### config.mk
export PLATFORM = asap7
export DESIGN_NAME = regfile_wb_arbiter
export DESIGN_NICKNAME = d
export VERILOG_FILES = /design/src/rtl/regfile_wb_arbiter.sv
export SDC_FILE = /design/constraint.sdc
export NUM_CORES = 1
export LEC_CHECK = 0
export BUFFER_PORTS_ARGS = -buffer_cell BUFx2_ASAP7_75t_R
export CAP_MARGIN = 5
export CORE_MARGIN = 1.2
export CORE_UTILIZATION = 43
export CORNER = BC
export CTS_BUF_LIST = BUFx8_ASAP7_75t_R
export CTS_CLUSTER_SIZE = 16
export DETAILED_ROUTE_END_ITERATION = 16
export MAX_ROUTING_LAYER = M5
export PLACE_DENSITY = 0.9
export SLEW_MARGIN = 20
export SYNTH_ARGS = -nofsm -noshare
export SYNTH_HDL_FRONTEND = slang
export SYNTH_SLANG_ARGS = --single-unit
### constraint.sdc
# times in ps, capacitances in fF
create_clock -name clk -period 180 [get_ports clk]
set_input_delay 9 -clock clk [delete_from_list [all_inputs] [get_ports clk]]
set_output_delay 9 -clock clk [all_outputs]
set_load 5 [all_outputs]
### src/rtl/regfile_wb_arbiter.sv
// Round-robin arbiter sharing the register file write port between writeback sources.
// Define REGF_CLEAR_EN to compile in the post-reset sweep that zeroes x1..x31.
module regfile_wb_arbiter #(
    parameter int REGF_WIDTH = 32,
    parameter int NUM_REQ    = 3
) (
    input  logic                          clk,
    input  logic                          rst_n,
    input  logic [NUM_REQ-1:0]            req_valid,
    output logic [NUM_REQ-1:0]            req_ready,
    input  logic [5*NUM_REQ-1:0]          req_rd,
    input  logic [REGF_WIDTH*NUM_REQ-1:0] req_data,
    output logic                          w_en,
    output logic [4:0]                    rd,
    output logic [REGF_WIDTH-1:0]         data_w,
    output logic [1:0]                    grant_id,
    output logic                          conflict,
    output logic                          busy
);

    typedef enum logic {ST_CLEAR, ST_ARB} state_t;

    state_t                  state, state_nxt;
    logic [1:0]              ptr, ptr_nxt;
    logic [1:0]              sel, idx;
    logic                    found, dup, xfer;
    logic [4:0]              sel_rd;
    logic [REGF_WIDTH-1:0]   sel_data;

`ifdef REGF_CLEAR_EN
    logic [4:0]              clr_idx;
    localparam state_t RST_STATE = ST_CLEAR;
`else
    localparam state_t RST_STATE = ST_ARB;
`endif

    // Priority search starting at ptr, wrapping modulo NUM_REQ
    always_comb begin
        found = 1'b0;
        sel   = '0;
        idx   = '0;
        for (int k = 0; k < NUM_REQ; k++) begin
            idx = 2'((int'(ptr) + k) % NUM_REQ);
            if (!found && req_valid[idx]) begin
                found = 1'b1;
                sel   = idx;
            end
        end
    end

    always_comb begin
        req_ready = '0;
        sel_rd    = '0;
        sel_data  = '0;
        xfer      = found && rst_n && (state == ST_ARB);
        for (int i = 0; i < NUM_REQ; i++) begin
            if (sel == 2'(i)) begin
                req_ready[i] = xfer;
                sel_rd       = req_rd[i*5 +: 5];
                sel_data     = req_data[i*REGF_WIDTH +: REGF_WIDTH];
            end
        end
        ptr_nxt = (sel == 2'(NUM_REQ - 1)) ? 2'd0 : sel + 2'd1;
    end

    // Any pair of valid requesters aiming at the same live register, winner or not
    always_comb begin
        dup = 1'b0;
        for (int a = 0; a < NUM_REQ; a++) begin
            for (int b = a + 1; b < NUM_REQ; b++) begin
                if (req_valid[a] && req_valid[b] &&
                    req_rd[a*5 +: 5] == req_rd[b*5 +: 5] && req_rd[a*5 +: 5] != 5'd0)
                    dup = 1'b1;
            end
        end
    end

    always_comb begin
        state_nxt = state;
`ifdef REGF_CLEAR_EN
        if (state == ST_CLEAR && clr_idx == 5'd31)
            state_nxt = ST_ARB;
`endif
    end

    always_ff @(posedge clk) begin
        if (!rst_n)
            state <= RST_STATE;
        else
            state <= state_nxt;
    end

    assign busy = (state == ST_CLEAR);

    always_ff @(posedge clk) begin
        if (!rst_n) begin
            w_en     <= 1'b0;
            rd       <= '0;
            data_w   <= '0;
            grant_id <= '0;
            conflict <= 1'b0;
            ptr      <= '0;
`ifdef REGF_CLEAR_EN
            clr_idx  <= 5'd1;
`endif
        end else begin
            w_en     <= 1'b0;
            conflict <= 1'b0;
`ifdef REGF_CLEAR_EN
            if (state == ST_CLEAR) begin
                w_en    <= 1'b1;
                rd      <= clr_idx;
                data_w  <= '0;
                clr_idx <= clr_idx + 5'd1;
            end else
`endif
            if (xfer) begin
                // x0 writes complete the handshake but never reach the file
                w_en     <= (sel_rd != 5'd0);
                rd       <= sel_rd;
                data_w   <= sel_data;
                grant_id <= sel;
                ptr      <= ptr_nxt;
                conflict <= dup;
            end
        end
    end

endmodule
==> results of run 1 <==
layer usage:
metal,GRT usage (%),up-vias
M1,-,1456
M2,19.1,1889
M3,17.5,280
M4,1.71,124
M5,8.01,0
M6,-,0
M7,-,-
final cells by class:
cell class / instances / area, um2 / area share (%)
sequential: 42 / 12.2 / 21.9
multi-input combinational: 192 / 21.8 / 39.0
tie: 1 / 0.0437 / 0.0783
inverter: 51 / 2.30 / 4.13
timing repair buffer: 196 / 16.4 / 29.5
clock buffer: 6 / 1.05 / 1.88
tap: 68 / 1.98 / 3.55
cells by family after synthesis:
group | synth area share, %
and+or+nand+nor | 14.1
other | 0.114
DFF | 31.9
AOI/OAI and AO/OA | 37.9
buffers and inverters | 11.7
xor gates and xnor gates | 4.18
through the flow:
step | area [um2] | instances | TNS, ps | worst slack, ps
final | 55.8 | 556 | -198 | -13.0
after floorplan | 38.5 | 312 | -51.3 | -7.15
after CTS | 55.4 | 554 | -148 | -12.4
after global placement | 52.5 | 538 | -40.7 | -4.29
after global routing | 55.8 | 556 | -313 | -16.4
after detailed placement | 52.5 | 538 | -112 | -8.67
cells in the final DEF, fill, tap and decap left out, types with 4 or more instances in the layout:
master    count
INVx1        49
BUFx2       156
AO32x1       18
OA211x2       7
AND2x2       44
BUFx6f       22
DFFHQNx1     42
OA21x2       52
AO22x2        8
BUFx4f        4
XNOR2x2      10
AO222x2      14
BUFx3        13
AO21x1        5
BUFx8         6
AO22x1       10
critical path: stages (launching register included):
cell and delay (ps):
DFFHQNx1 38, BUFx6f 18, OR3x1 20, AO32x2 28
BUFx6f 15, AND2x4 13, BUFx6f 14
worst min-delay path by stage:
stage | to | slack, ps | startpoint
after global placement | data_w[18]$_SDFFE_PN0P_ | 41 | req_data[82]
after CTS | data_w[11]$_SDFFE_PN0P_ | 2 | req_data[75]
after global routing | data_w[8]$_SDFFE_PN0P_ | 2 | req_data[72]
after floorplan | data_w[12]$_SDFFE_PN0P_ | 29 | req_data[76]
after detailed placement | data_w[28]$_SDFFE_PN0P_ | 41 | req_data[92]
final | data_w[8]$_SDFFE_PN0P_ | 2 | req_data[72]
power by group through the flow:
stage	Combinational [uW]	Sequential, uW	Clock (uW)
finish	428	402	265
global route	445	403	277
CTS	423	402	266
detailed placement	396	412	0
global placement	391	412	0
floorplan	269	411	0
registers in the layout, indices dropped and copies added (netlist names):
| register | cells |
|---|---|
| data_w | 32 |
| grant_id | 2 |
| w_en | 1 |
| ptr | 1 |
| conflict | 1 |
| rd | 5 |
repair_timing:
action / CTS / global route
setup endpoints to repair: 20 / 36
setup buffers: 10 / 0
pin swaps: 6 / 14
resized for setup: 25 / 8
gates cloned: 0 / 2
==> flow_summary.json, run 1 <==
{
  "outcome": "complete, but fails checks",
  "violations": "negative setup slack",
  "avgRoutedWirePerCell_um": 2.03,
  "finalSetupViolations": 23,
  "io_buffers": 159,
  "clk_path_buf_depth": 2,
  "first_pass_iters": 4,
  "coreArea_um2": 86.3,
  "max-cap-violations": 0,
  "power_switching_uw": 316,
  "synth_cell_types": 30,
  "holdBufCountCts": 0,
  "ant_nets": 0,
  "overflow": 0,
  "mappedNetlistArea_um2": 38.4,
  "grt_setup_unrepaired": "yes",
  "fmax_ghz": 5.18,
  "timing.hold.ws_ps": 1.95,
  "skew_ps": 1.76,
  "grt_max_degree": 31,
  "min_period_over_period_pct": 107,
  "route.m3.wl_um": 488,
  "fin_nets": 605,
  "hp-class": "input pin to flop",
  "die_y_um": 11.8,
  "wirelength_um": 1130,
  "fin_crit_ps": 193,
  "drv_slew": 0,
  "drc": 0,
  "place.gp.congestion": 0.595,
  "synthTopCellsByCount": "OA21x2, INVx1, AND2x2",
  "synthTopCellsByArea": "DFFHQNx1, OA21x2, AND2x2",
  "dieArea_um2": 140,
  "p_int_uw": 780,
  "pwr-share-clk_pct": 24.2,
  "drive_gt1_share_pct": 70.9,
  "p_leak_uw": 0.0367,
  "grt_pass1_vias": 3661,
  "r2r_slack_ps": -12,
  "r2r_end": "w_en$_SDFF_PN0_",
  "cts-root-buf": "BUFx8",
  "ys_ff_latch": 42,
  "htreeDepth": 2,
  "combinationalPowerShare_pct": 39.1,
  "crit_fanout": 7,
  "powerDensity_nw_per_um2": 19600,
  "ys_warn_count": 1,
  "yosysMostFrequentCell": "OA21x2",
  "row_count": 34,
  "grt_pass1_wl_um": 1690,
  "syn_inst": 312,
  "layout_setup_ws_ps": -13.0,
  "worstPathArrival_ps": 184,
  "utilization_pct": 64.7,
  "top_layer": "M5",
  "total_power_uw": 1100,
  "routed-wl-m4_um": 103,
  "syn_avg_cell_area_um2": 0.123,
  "finalHoldViolCount": 0,
  "cts.clk_slew.worst_paths_ps": 13,
  "critPathCaptureType": "output pin",
  "boundaryPins": 161,
  "yosysTopAreaCell": "DFFHQNx1",
  "initial_core_util_pct": 44.5,
  "hpwlAfterDp_um": 905,
  "drt_first_iter_violations": 109,
  "r2r_cells": 8,
  "wl_m2_um": 372,
  "vdd_ir_drop_max_v": 0.00630,
  "synth-main-ff-cell": "DFFHQNx1",
  "reg2reg_from": "grant_id[0]$_SDFFE_PN0P_",
  "synth_top_area_share_pct": 31.9,
  "cts_tree": "built",
  "vias_per_cell": 6.74,
  "switching_share_pct": 28.8,
  "startpoint": "grant_id[0]$_SDFFE_PN0P_",
  "path_class": "flop to output pin",
  "synth_nets": 428,
  "antenna_cells": 0,
  "fillers": 458,
  "syn_to_final_growth_pct": 45.5,
  "crit_required_ps": 171,
  "start_kind": "flop",
  "grt_usage_pct": 12.2,
  "cts_num_sinks": 42,
  "crit_path_end": "req_ready[0]",
  "via_count": 3749,
  "relSlewSlack_pct": 82.1,
  "synthArstFlopShare_pct": 0,
  "cts_buffers": 5,
  "whs_path_depth": 3,
  "ys_seq_area_share_pct": 31.9,
  "clock_latency_ps": 36,
  "power_frac_seq_pct": 36.7,
  "die_w_um": 11.8,
  "tightest_slew_ps": 57.2
}
Power figures use the tool's default switching activity.
==> inputs of run 2 (changes only) <==
--- a/config.mk
+++ b/config.mk
@@ -15,6 +15,7 @@
 export DETAILED_ROUTE_END_ITERATION = 16
 export MAX_ROUTING_LAYER = M5
 export PLACE_DENSITY = 0.9
+export REMOVE_ABC_BUFFERS = 1
 export SLEW_MARGIN = 20
 export SYNTH_ARGS = -nofsm -noshare
 export SYNTH_HDL_FRONTEND = slang
==> flow_summary.json, run 2 (synthesis gave the netlist of run 1 again) <==
{
  "r2r_slack_ps": -12,
  "switching_share_pct": 29.3,
  "mostFrequentLayoutCells": "BUFx2, OA21x2, INVx1",
  "min_period_over_period_pct": 107,
  "violations": "negative setup slack",
  "vdd_ir_drop_max_v": 0.00586,
  "grt_usage_pct": 12.0,
  "powerDensity_nw_per_um2": 19600,
  "power_frac_seq_pct": 35.7,
  "clk_path_buf_depth": 2,
  "multiInputGateArea_um2": 23.8,
  "grt_pass1_vias": 3535,
  "drt_first_iter_violations": 60,
  "skew_ps": 1.78,
  "cts_tree": "built",
  "outcome": "complete, but fails checks",
  "finalHoldViolCount": 0,
  "fin_crit_ps": 192,
  "layout.cells.non_filler": 555,
  "die_w_um": 11.8,
  "reg_top3": "data_w: 32 flops, rd: 5 flops, grant_id: 2 flops",
  "pwr-share-clk_pct": 24.3,
  "route.m3.wl_um": 544,
  "largest_reg_flops": 32,
  "routed-wl-m4_um": 90,
  "hpwlAfterDp_um": 876,
  "place.gp.congestion": 0.584,
  "drive_gt1_share_pct": 71.0,
  "antenna_cells": 0,
  "critical_path.cell_chain": "BUFx6f, OA21x2, OA21x2, BUFx6f, BUFx6f, AO222x2, OR2x2, OA21x2",
  "timing.hold.ws_ps": 1.87,
  "startpoint": "grant_id[0]$_SDFFE_PN0P_",
  "wirelength_um": 1160,
  "crit_path_end": "w_en$_SDFF_PN0_",
  "hp-class": "input pin to flop",
  "crit_path_max_incr_delay_ps": 37,
  "io_buffers": 159,
  "wl_m2_um": 387,
  "reg2reg_from": "grant_id[0]$_SDFFE_PN0P_",
  "start_kind": "flop",
  "grt_max_degree": 39,
  "first_pass_iters": 4,
  "drv_slew": 0,
  "r2r_end": "w_en$_SDFF_PN0_",
  "dieArea_um2": 140,
  "grt_setup_unrepaired": "yes",
  "clock_latency_ps": 36,
  "p_leak_uw": 0.0396,
  "top_layer": "M5",
  "vias_per_cell": 6.58,
  "fin_nets": 602,
  "regArea_um2": 12.2,
  "largest-register": "data_w",
  "cts_buffers": 5,
  "row_count": 34,
  "relSlewSlack_pct": 79.2,
  "r2r_cells": 8,
  "crit_fanout": 7,
  "cts_num_sinks": 42,
  "avgRoutedWirePerCell_um": 2.08,
  "critPathCaptureType": "flop",
  "utilization_pct": 66.8,
  "ant_nets": 0,
  "power_switching_uw": 330,
  "worstPathArrival_ps": 226,
  "cpMaxStageDelayCell": "DFFHQNx1",
  "initial_core_util_pct": 44.5,
  "final_common_cell": "BUFx2",
  "place_ws_ps": -10.4,
  "p_int_uw": 796,
  "drc": 0,
  "fillers": 469,
  "overflow": 0,
  "coreArea_um2": 86.3,
  "dpl.cell_count": 530,
  "grt_pass1_wl_um": 1660,
  "crit_required_ps": 214,
  "path_class": "flop to flop",
  "finalSetupViolations": 25,
  "die_y_um": 11.8,
  "cts-root-buf": "BUFx8",
  "max-cap-violations": 0,
  "via_count": 3652,
  "htreeDepth": 2,
  "fmax_ghz": 5.21,
  "combinationalPowerShare_pct": 40.0,
  "tightest_slew_ps": 66.5,
  "boundaryPins": 161,
  "cts.clk_slew.worst_paths_ps": 13,
  "syn_to_final_growth_pct": 50.1,
  "layout_setup_ws_ps": -11.8
}
run 2: changes by cell type in the layout (fill, tap and decap cells not counted), moves of 2 or more:
cell / previous run / this run
AND2x4: 3 / 36
AND2x2: 44 / 11
BUFx3: 13 / 16
BUFx6f: 22 / 12
BUFx12f: 1 / 4
BUFx4f: 4 / 2
BUFx2: 156 / 158
run 2: critical path, delay by kind of cell, from the launching register on:
family | cells | cell delay, ps
buf+inv | 3 | 49
simple gates | 1 | 17
compound gates | 4 | 84
flops | 1 | 37
run 2: final cells by class:
cell class              instances  share of cell area, %
clock inverters                 2                  0.177
clock buffers                   6                   1.82
well taps                      68                   3.44
tie cells                       1                 0.0759
multi-input cells             192                   41.4
flip-flops and latches         42                   21.3
repair buffers                193                   27.9
inverters                      51                   4.00
run 2: worst min path at each step:
stage / from / cells after the start / to / slack [ps]
final: req_data[78] / 3 / data_w[14]$_SDFFE_PN0P_ / 2
after global routing: req_data[83] / 3 / data_w[19]$_SDFFE_PN0P_ / 1
after detailed placement: rst_n / 2 / grant_id[0]$_SDFFE_PN0P_ / 36
after global placement: rst_n / 2 / data_w[0]$_SDFFE_PN0P_ / 35
after floorplan: rst_n / 1 / data_w[0]$_SDFFE_PN0P_ / 9
after CTS: req_data[67] / 3 / data_w[3]$_SDFFE_PN0P_ / 2
run 2: stage by stage:
| step | setup TNS (ps) | total power [uW] | instance area [um2] |
|---|---|---|---|
| finish | -133 | 1130 | 57.6 |
| global route | -232 | 1150 | 57.6 |
| CTS | -112 | 1080 | 54.4 |
| detailed placement | -179 | 798 | 51.5 |
| global placement | -140 | 793 | 51.5 |
| floorplan | -777 | 654 | 36.2 |
run 2: timing repair:
| action | CTS | global route |
|---|---|---|
| cloned | 0 | 5 |
| hold buffers | 1 | 0 |
| endpoints found under the setup margin | 16 | 36 |
| hold endpoints to repair | 2 | 0 |
| pin swaps | 6 | 57 |
| setup buffers | 9 | 2 |
| gates resized for setup | 22 | 44 |
run 2: per-layer routing:
metal / track usage [%] / vias up
M4: 2.43 / 113
M6: - / 0
M2: 17.6 / 1818
M1: - / 1452
M7: - / -
M3: 19.1 / 269
M5: 5.80 / 0
run 2: power by group through the flow:
stage	sequential [uW]	clock (uW)	combinational, uW
floorplan	413	0	241
global placement	412	0	381
detailed placement	412	0	386
CTS	402	274	408
global route	402	286	466
finish	402	274	451
==> inputs of run 3 (changes only) <==
--- a/config.mk
+++ b/config.mk
@@ -7,14 +7,16 @@
 export LEC_CHECK = 0
 export BUFFER_PORTS_ARGS = -buffer_cell BUFx2_ASAP7_75t_R
 export CAP_MARGIN = 5
+export CELL_PAD_IN_SITES_DETAIL_PLACEMENT = 1
+export CELL_PAD_IN_SITES_GLOBAL_PLACEMENT = 2
 export CORE_MARGIN = 1.2
-export CORE_UTILIZATION = 43
+export CORE_UTILIZATION = 30
 export CORNER = BC
 export CTS_BUF_LIST = BUFx8_ASAP7_75t_R
 export CTS_CLUSTER_SIZE = 16
 export DETAILED_ROUTE_END_ITERATION = 16
 export MAX_ROUTING_LAYER = M5
-export PLACE_DENSITY = 0.9
+export PLACE_DENSITY = 0.95
 export REMOVE_ABC_BUFFERS = 1
 export SLEW_MARGIN = 20
 export SYNTH_ARGS = -nofsm -noshare
==> constraint.sdc (replaced) <==
# times in ps, capacitances in fF
create_clock -name clk -period 230 [get_ports clk]
set_input_delay 11.5 -clock clk [delete_from_list [all_inputs] [get_ports clk]]
set_output_delay 11.5 -clock clk [all_outputs]
set_load 5 [all_outputs]
==> flow_summary.json, run 3 (synthesis gave the netlist of run 1 again) <==
{
  "outcome": "finished clean",
  "finalHoldViolCount": 0,
  "vias_per_cell": 6.59,
  "grt_max_degree": 38,
  "die_w_um": 13.7,
  "min_period_over_period_pct": 95.5,
  "relSlewSlack_pct": 78.7,
  "finalSetupViolations": 0,
  "worstPathArrival_ps": 208,
  "max-cap-violations": 0,
  "grt_pass1_wl_um": 1810,
  "cts.clk_slew.worst_paths_ps": 14,
  "cpMaxStageDelayCell": "DFFHQNx1",
  "hp-class": "input pin to flop",
  "critPathCaptureType": "output pin",
  "clock_latency_ps": 37,
  "path_class": "flop to output pin",
  "routed-wl-m4_um": 77,
  "cts_num_sinks": 42,
  "grt_usage_pct": 9.62,
  "dieArea_um2": 188,
  "drive_gt1_share_pct": 69.2,
  "path_buf_inv": 3,
  "final_common_cell": "BUFx2",
  "overflow": 0,
  "row_count": 41,
  "p_leak_uw": 0.0329,
  "htreeDepth": 2,
  "skew_ps": 2.42,
  "avgRoutedWirePerCell_um": 2.13,
  "fmax_ghz": 4.55,
  "postLayoutCellArea_um2": 52.5,
  "placed_area_um2": 51.0,
  "fillers": 839,
  "wirelength_um": 1160,
  "cts_tree": "built",
  "die_y_um": 13.7,
  "initial_core_util_pct": 30.9,
  "fin_crit_ps": 220,
  "drc": 0,
  "hpwlAfterDp_um": 940,
  "first_pass_iters": 4,
  "ant_nets": 0,
  "via_count": 3606,
  "grt_setup_unrepaired": "no",
  "multiInputGateArea_um2": 21.6,
  "largest-register": "data_w",
  "wl_m2_um": 424,
  "antenna_cells": 0,
  "cts-root-buf": "BUFx8",
  "top_layer": "M5",
  "tns_ps": 0,
  "crit_fanout": 12,
  "mostFrequentLayoutCells": "BUFx2, OA21x2, INVx1",
  "largest_reg_flops": 32,
  "place.gp.congestion": 0.567,
  "vdd_ir_drop_max_v": 0.00719,
  "coreArea_um2": 124,
  "clk_path_buf_depth": 2,
  "drv_slew": 0,
  "reg_top3": "data_w: 32 flops, rd: 5 flops, grant_id: 2 flops",
  "critical_path.cell_chain": "INVx2, OR3x1, AO32x2, BUFx4f, AND2x2, BUFx2",
  "cpLargestDelayFamily": "buffers and inverters",
  "boundaryPins": 161,
  "crit_path_max_incr_delay_ps": 42,
  "cts_buffers": 5,
  "crit_required_ps": 219,
  "tightest_slew_ps": 68.3,
  "grt_pass1_vias": 3668,
  "io_buffers": 159,
  "syn_to_final_growth_pct": 36.7,
  "powerDensity_nw_per_um2": 15300,
  "route.m3.wl_um": 548,
  "drt_first_iter_violations": 58,
  "start_kind": "flop",
  "fin_nets": 581,
  "regArea_um2": 12.3
}
run 3: cell count changes in the layout (fill, tap and decap cells not counted), moves of 2 or more:
cell and delta:
AND2x2 +36, AND2x4 -36, BUFx12f -4, BUFx2 +2, BUFx3 -8, BUFx6f -9
run 3: layout make-up:
class / instances / area share [%]
Tie cell: 1 / 0.0834
Clock inverter: 2 / 0.167
Timing Repair Buffer: 172 / 24.6
Clock buffer: 5 / 1.67
Multi-Input combinational cell: 192 / 41.2
Sequential cell: 42 / 23.4
Tap cell: 82 / 4.56
Inverter: 51 / 4.39
run 3: per-stage QoR:
stage	hold slack (ps)	setup WS (ps)	utilization (%)	std cells	total power, uW
6_report	3.28	10.5	42.2	547	803
3_5_place_dp	40.2	18.8	41.0	535	619
3_3_place_gp	39.4	22.7	41.0	535	616
5_1_grt	2.72	3.36	42.2	547	829
4_1_cts	3.16	4.63	42.2	547	810
2_1_floorplan	11.7	16.5	-	286	512
run 3: power breakdown:
part / internal, uW / switching [uW]
clock: 101 / 89.8
sequential: 308 / 7.24
combinational: 156 / 142
run 3: final timing paths:
kind,startpoint,endpoint,slack [ps],cells past startpoint
max,ptr[0]$_SDFFE_PN0P_,req_ready[0],10,6
min,req_data[77],data_w[13]$_SDFFE_PN0P_,3,3
max reg2reg,grant_id[0]$_SDFFE_PN0P_,w_en$_SDFF_PN0_,19,8
min reg2reg,grant_id[1]$_SDFFE_PN0P_,grant_id[1]$_SDFFE_PN0P_,46,2
run 3: worst register-to-register path: cells and delay by family, from the launching register on:
family,cells,stage delay [ps]
DFF,1,47
buffers and inverters,3,47
AOI/OAI and AO/OA,4,92
and+or+nand+nor,1,21
run 3: layer usage:
layer / GRT usage [%] / up-vias
M7: - / -
M3: 15.1 / 241
M5: 4.64 / 0
M1: - / 1409
M2: 14.6 / 1843
M6: - / 0
M4: 1.80 / 113
run 3: timing repair:
item,in CTS,in global routing
resized for setup,1,2
setup buffers,4,0
cloned,0,0
hold buffers,1,0
pin swaps,1,0
hold endpoints to repair,3,0
setup endpoints to repair,3,1
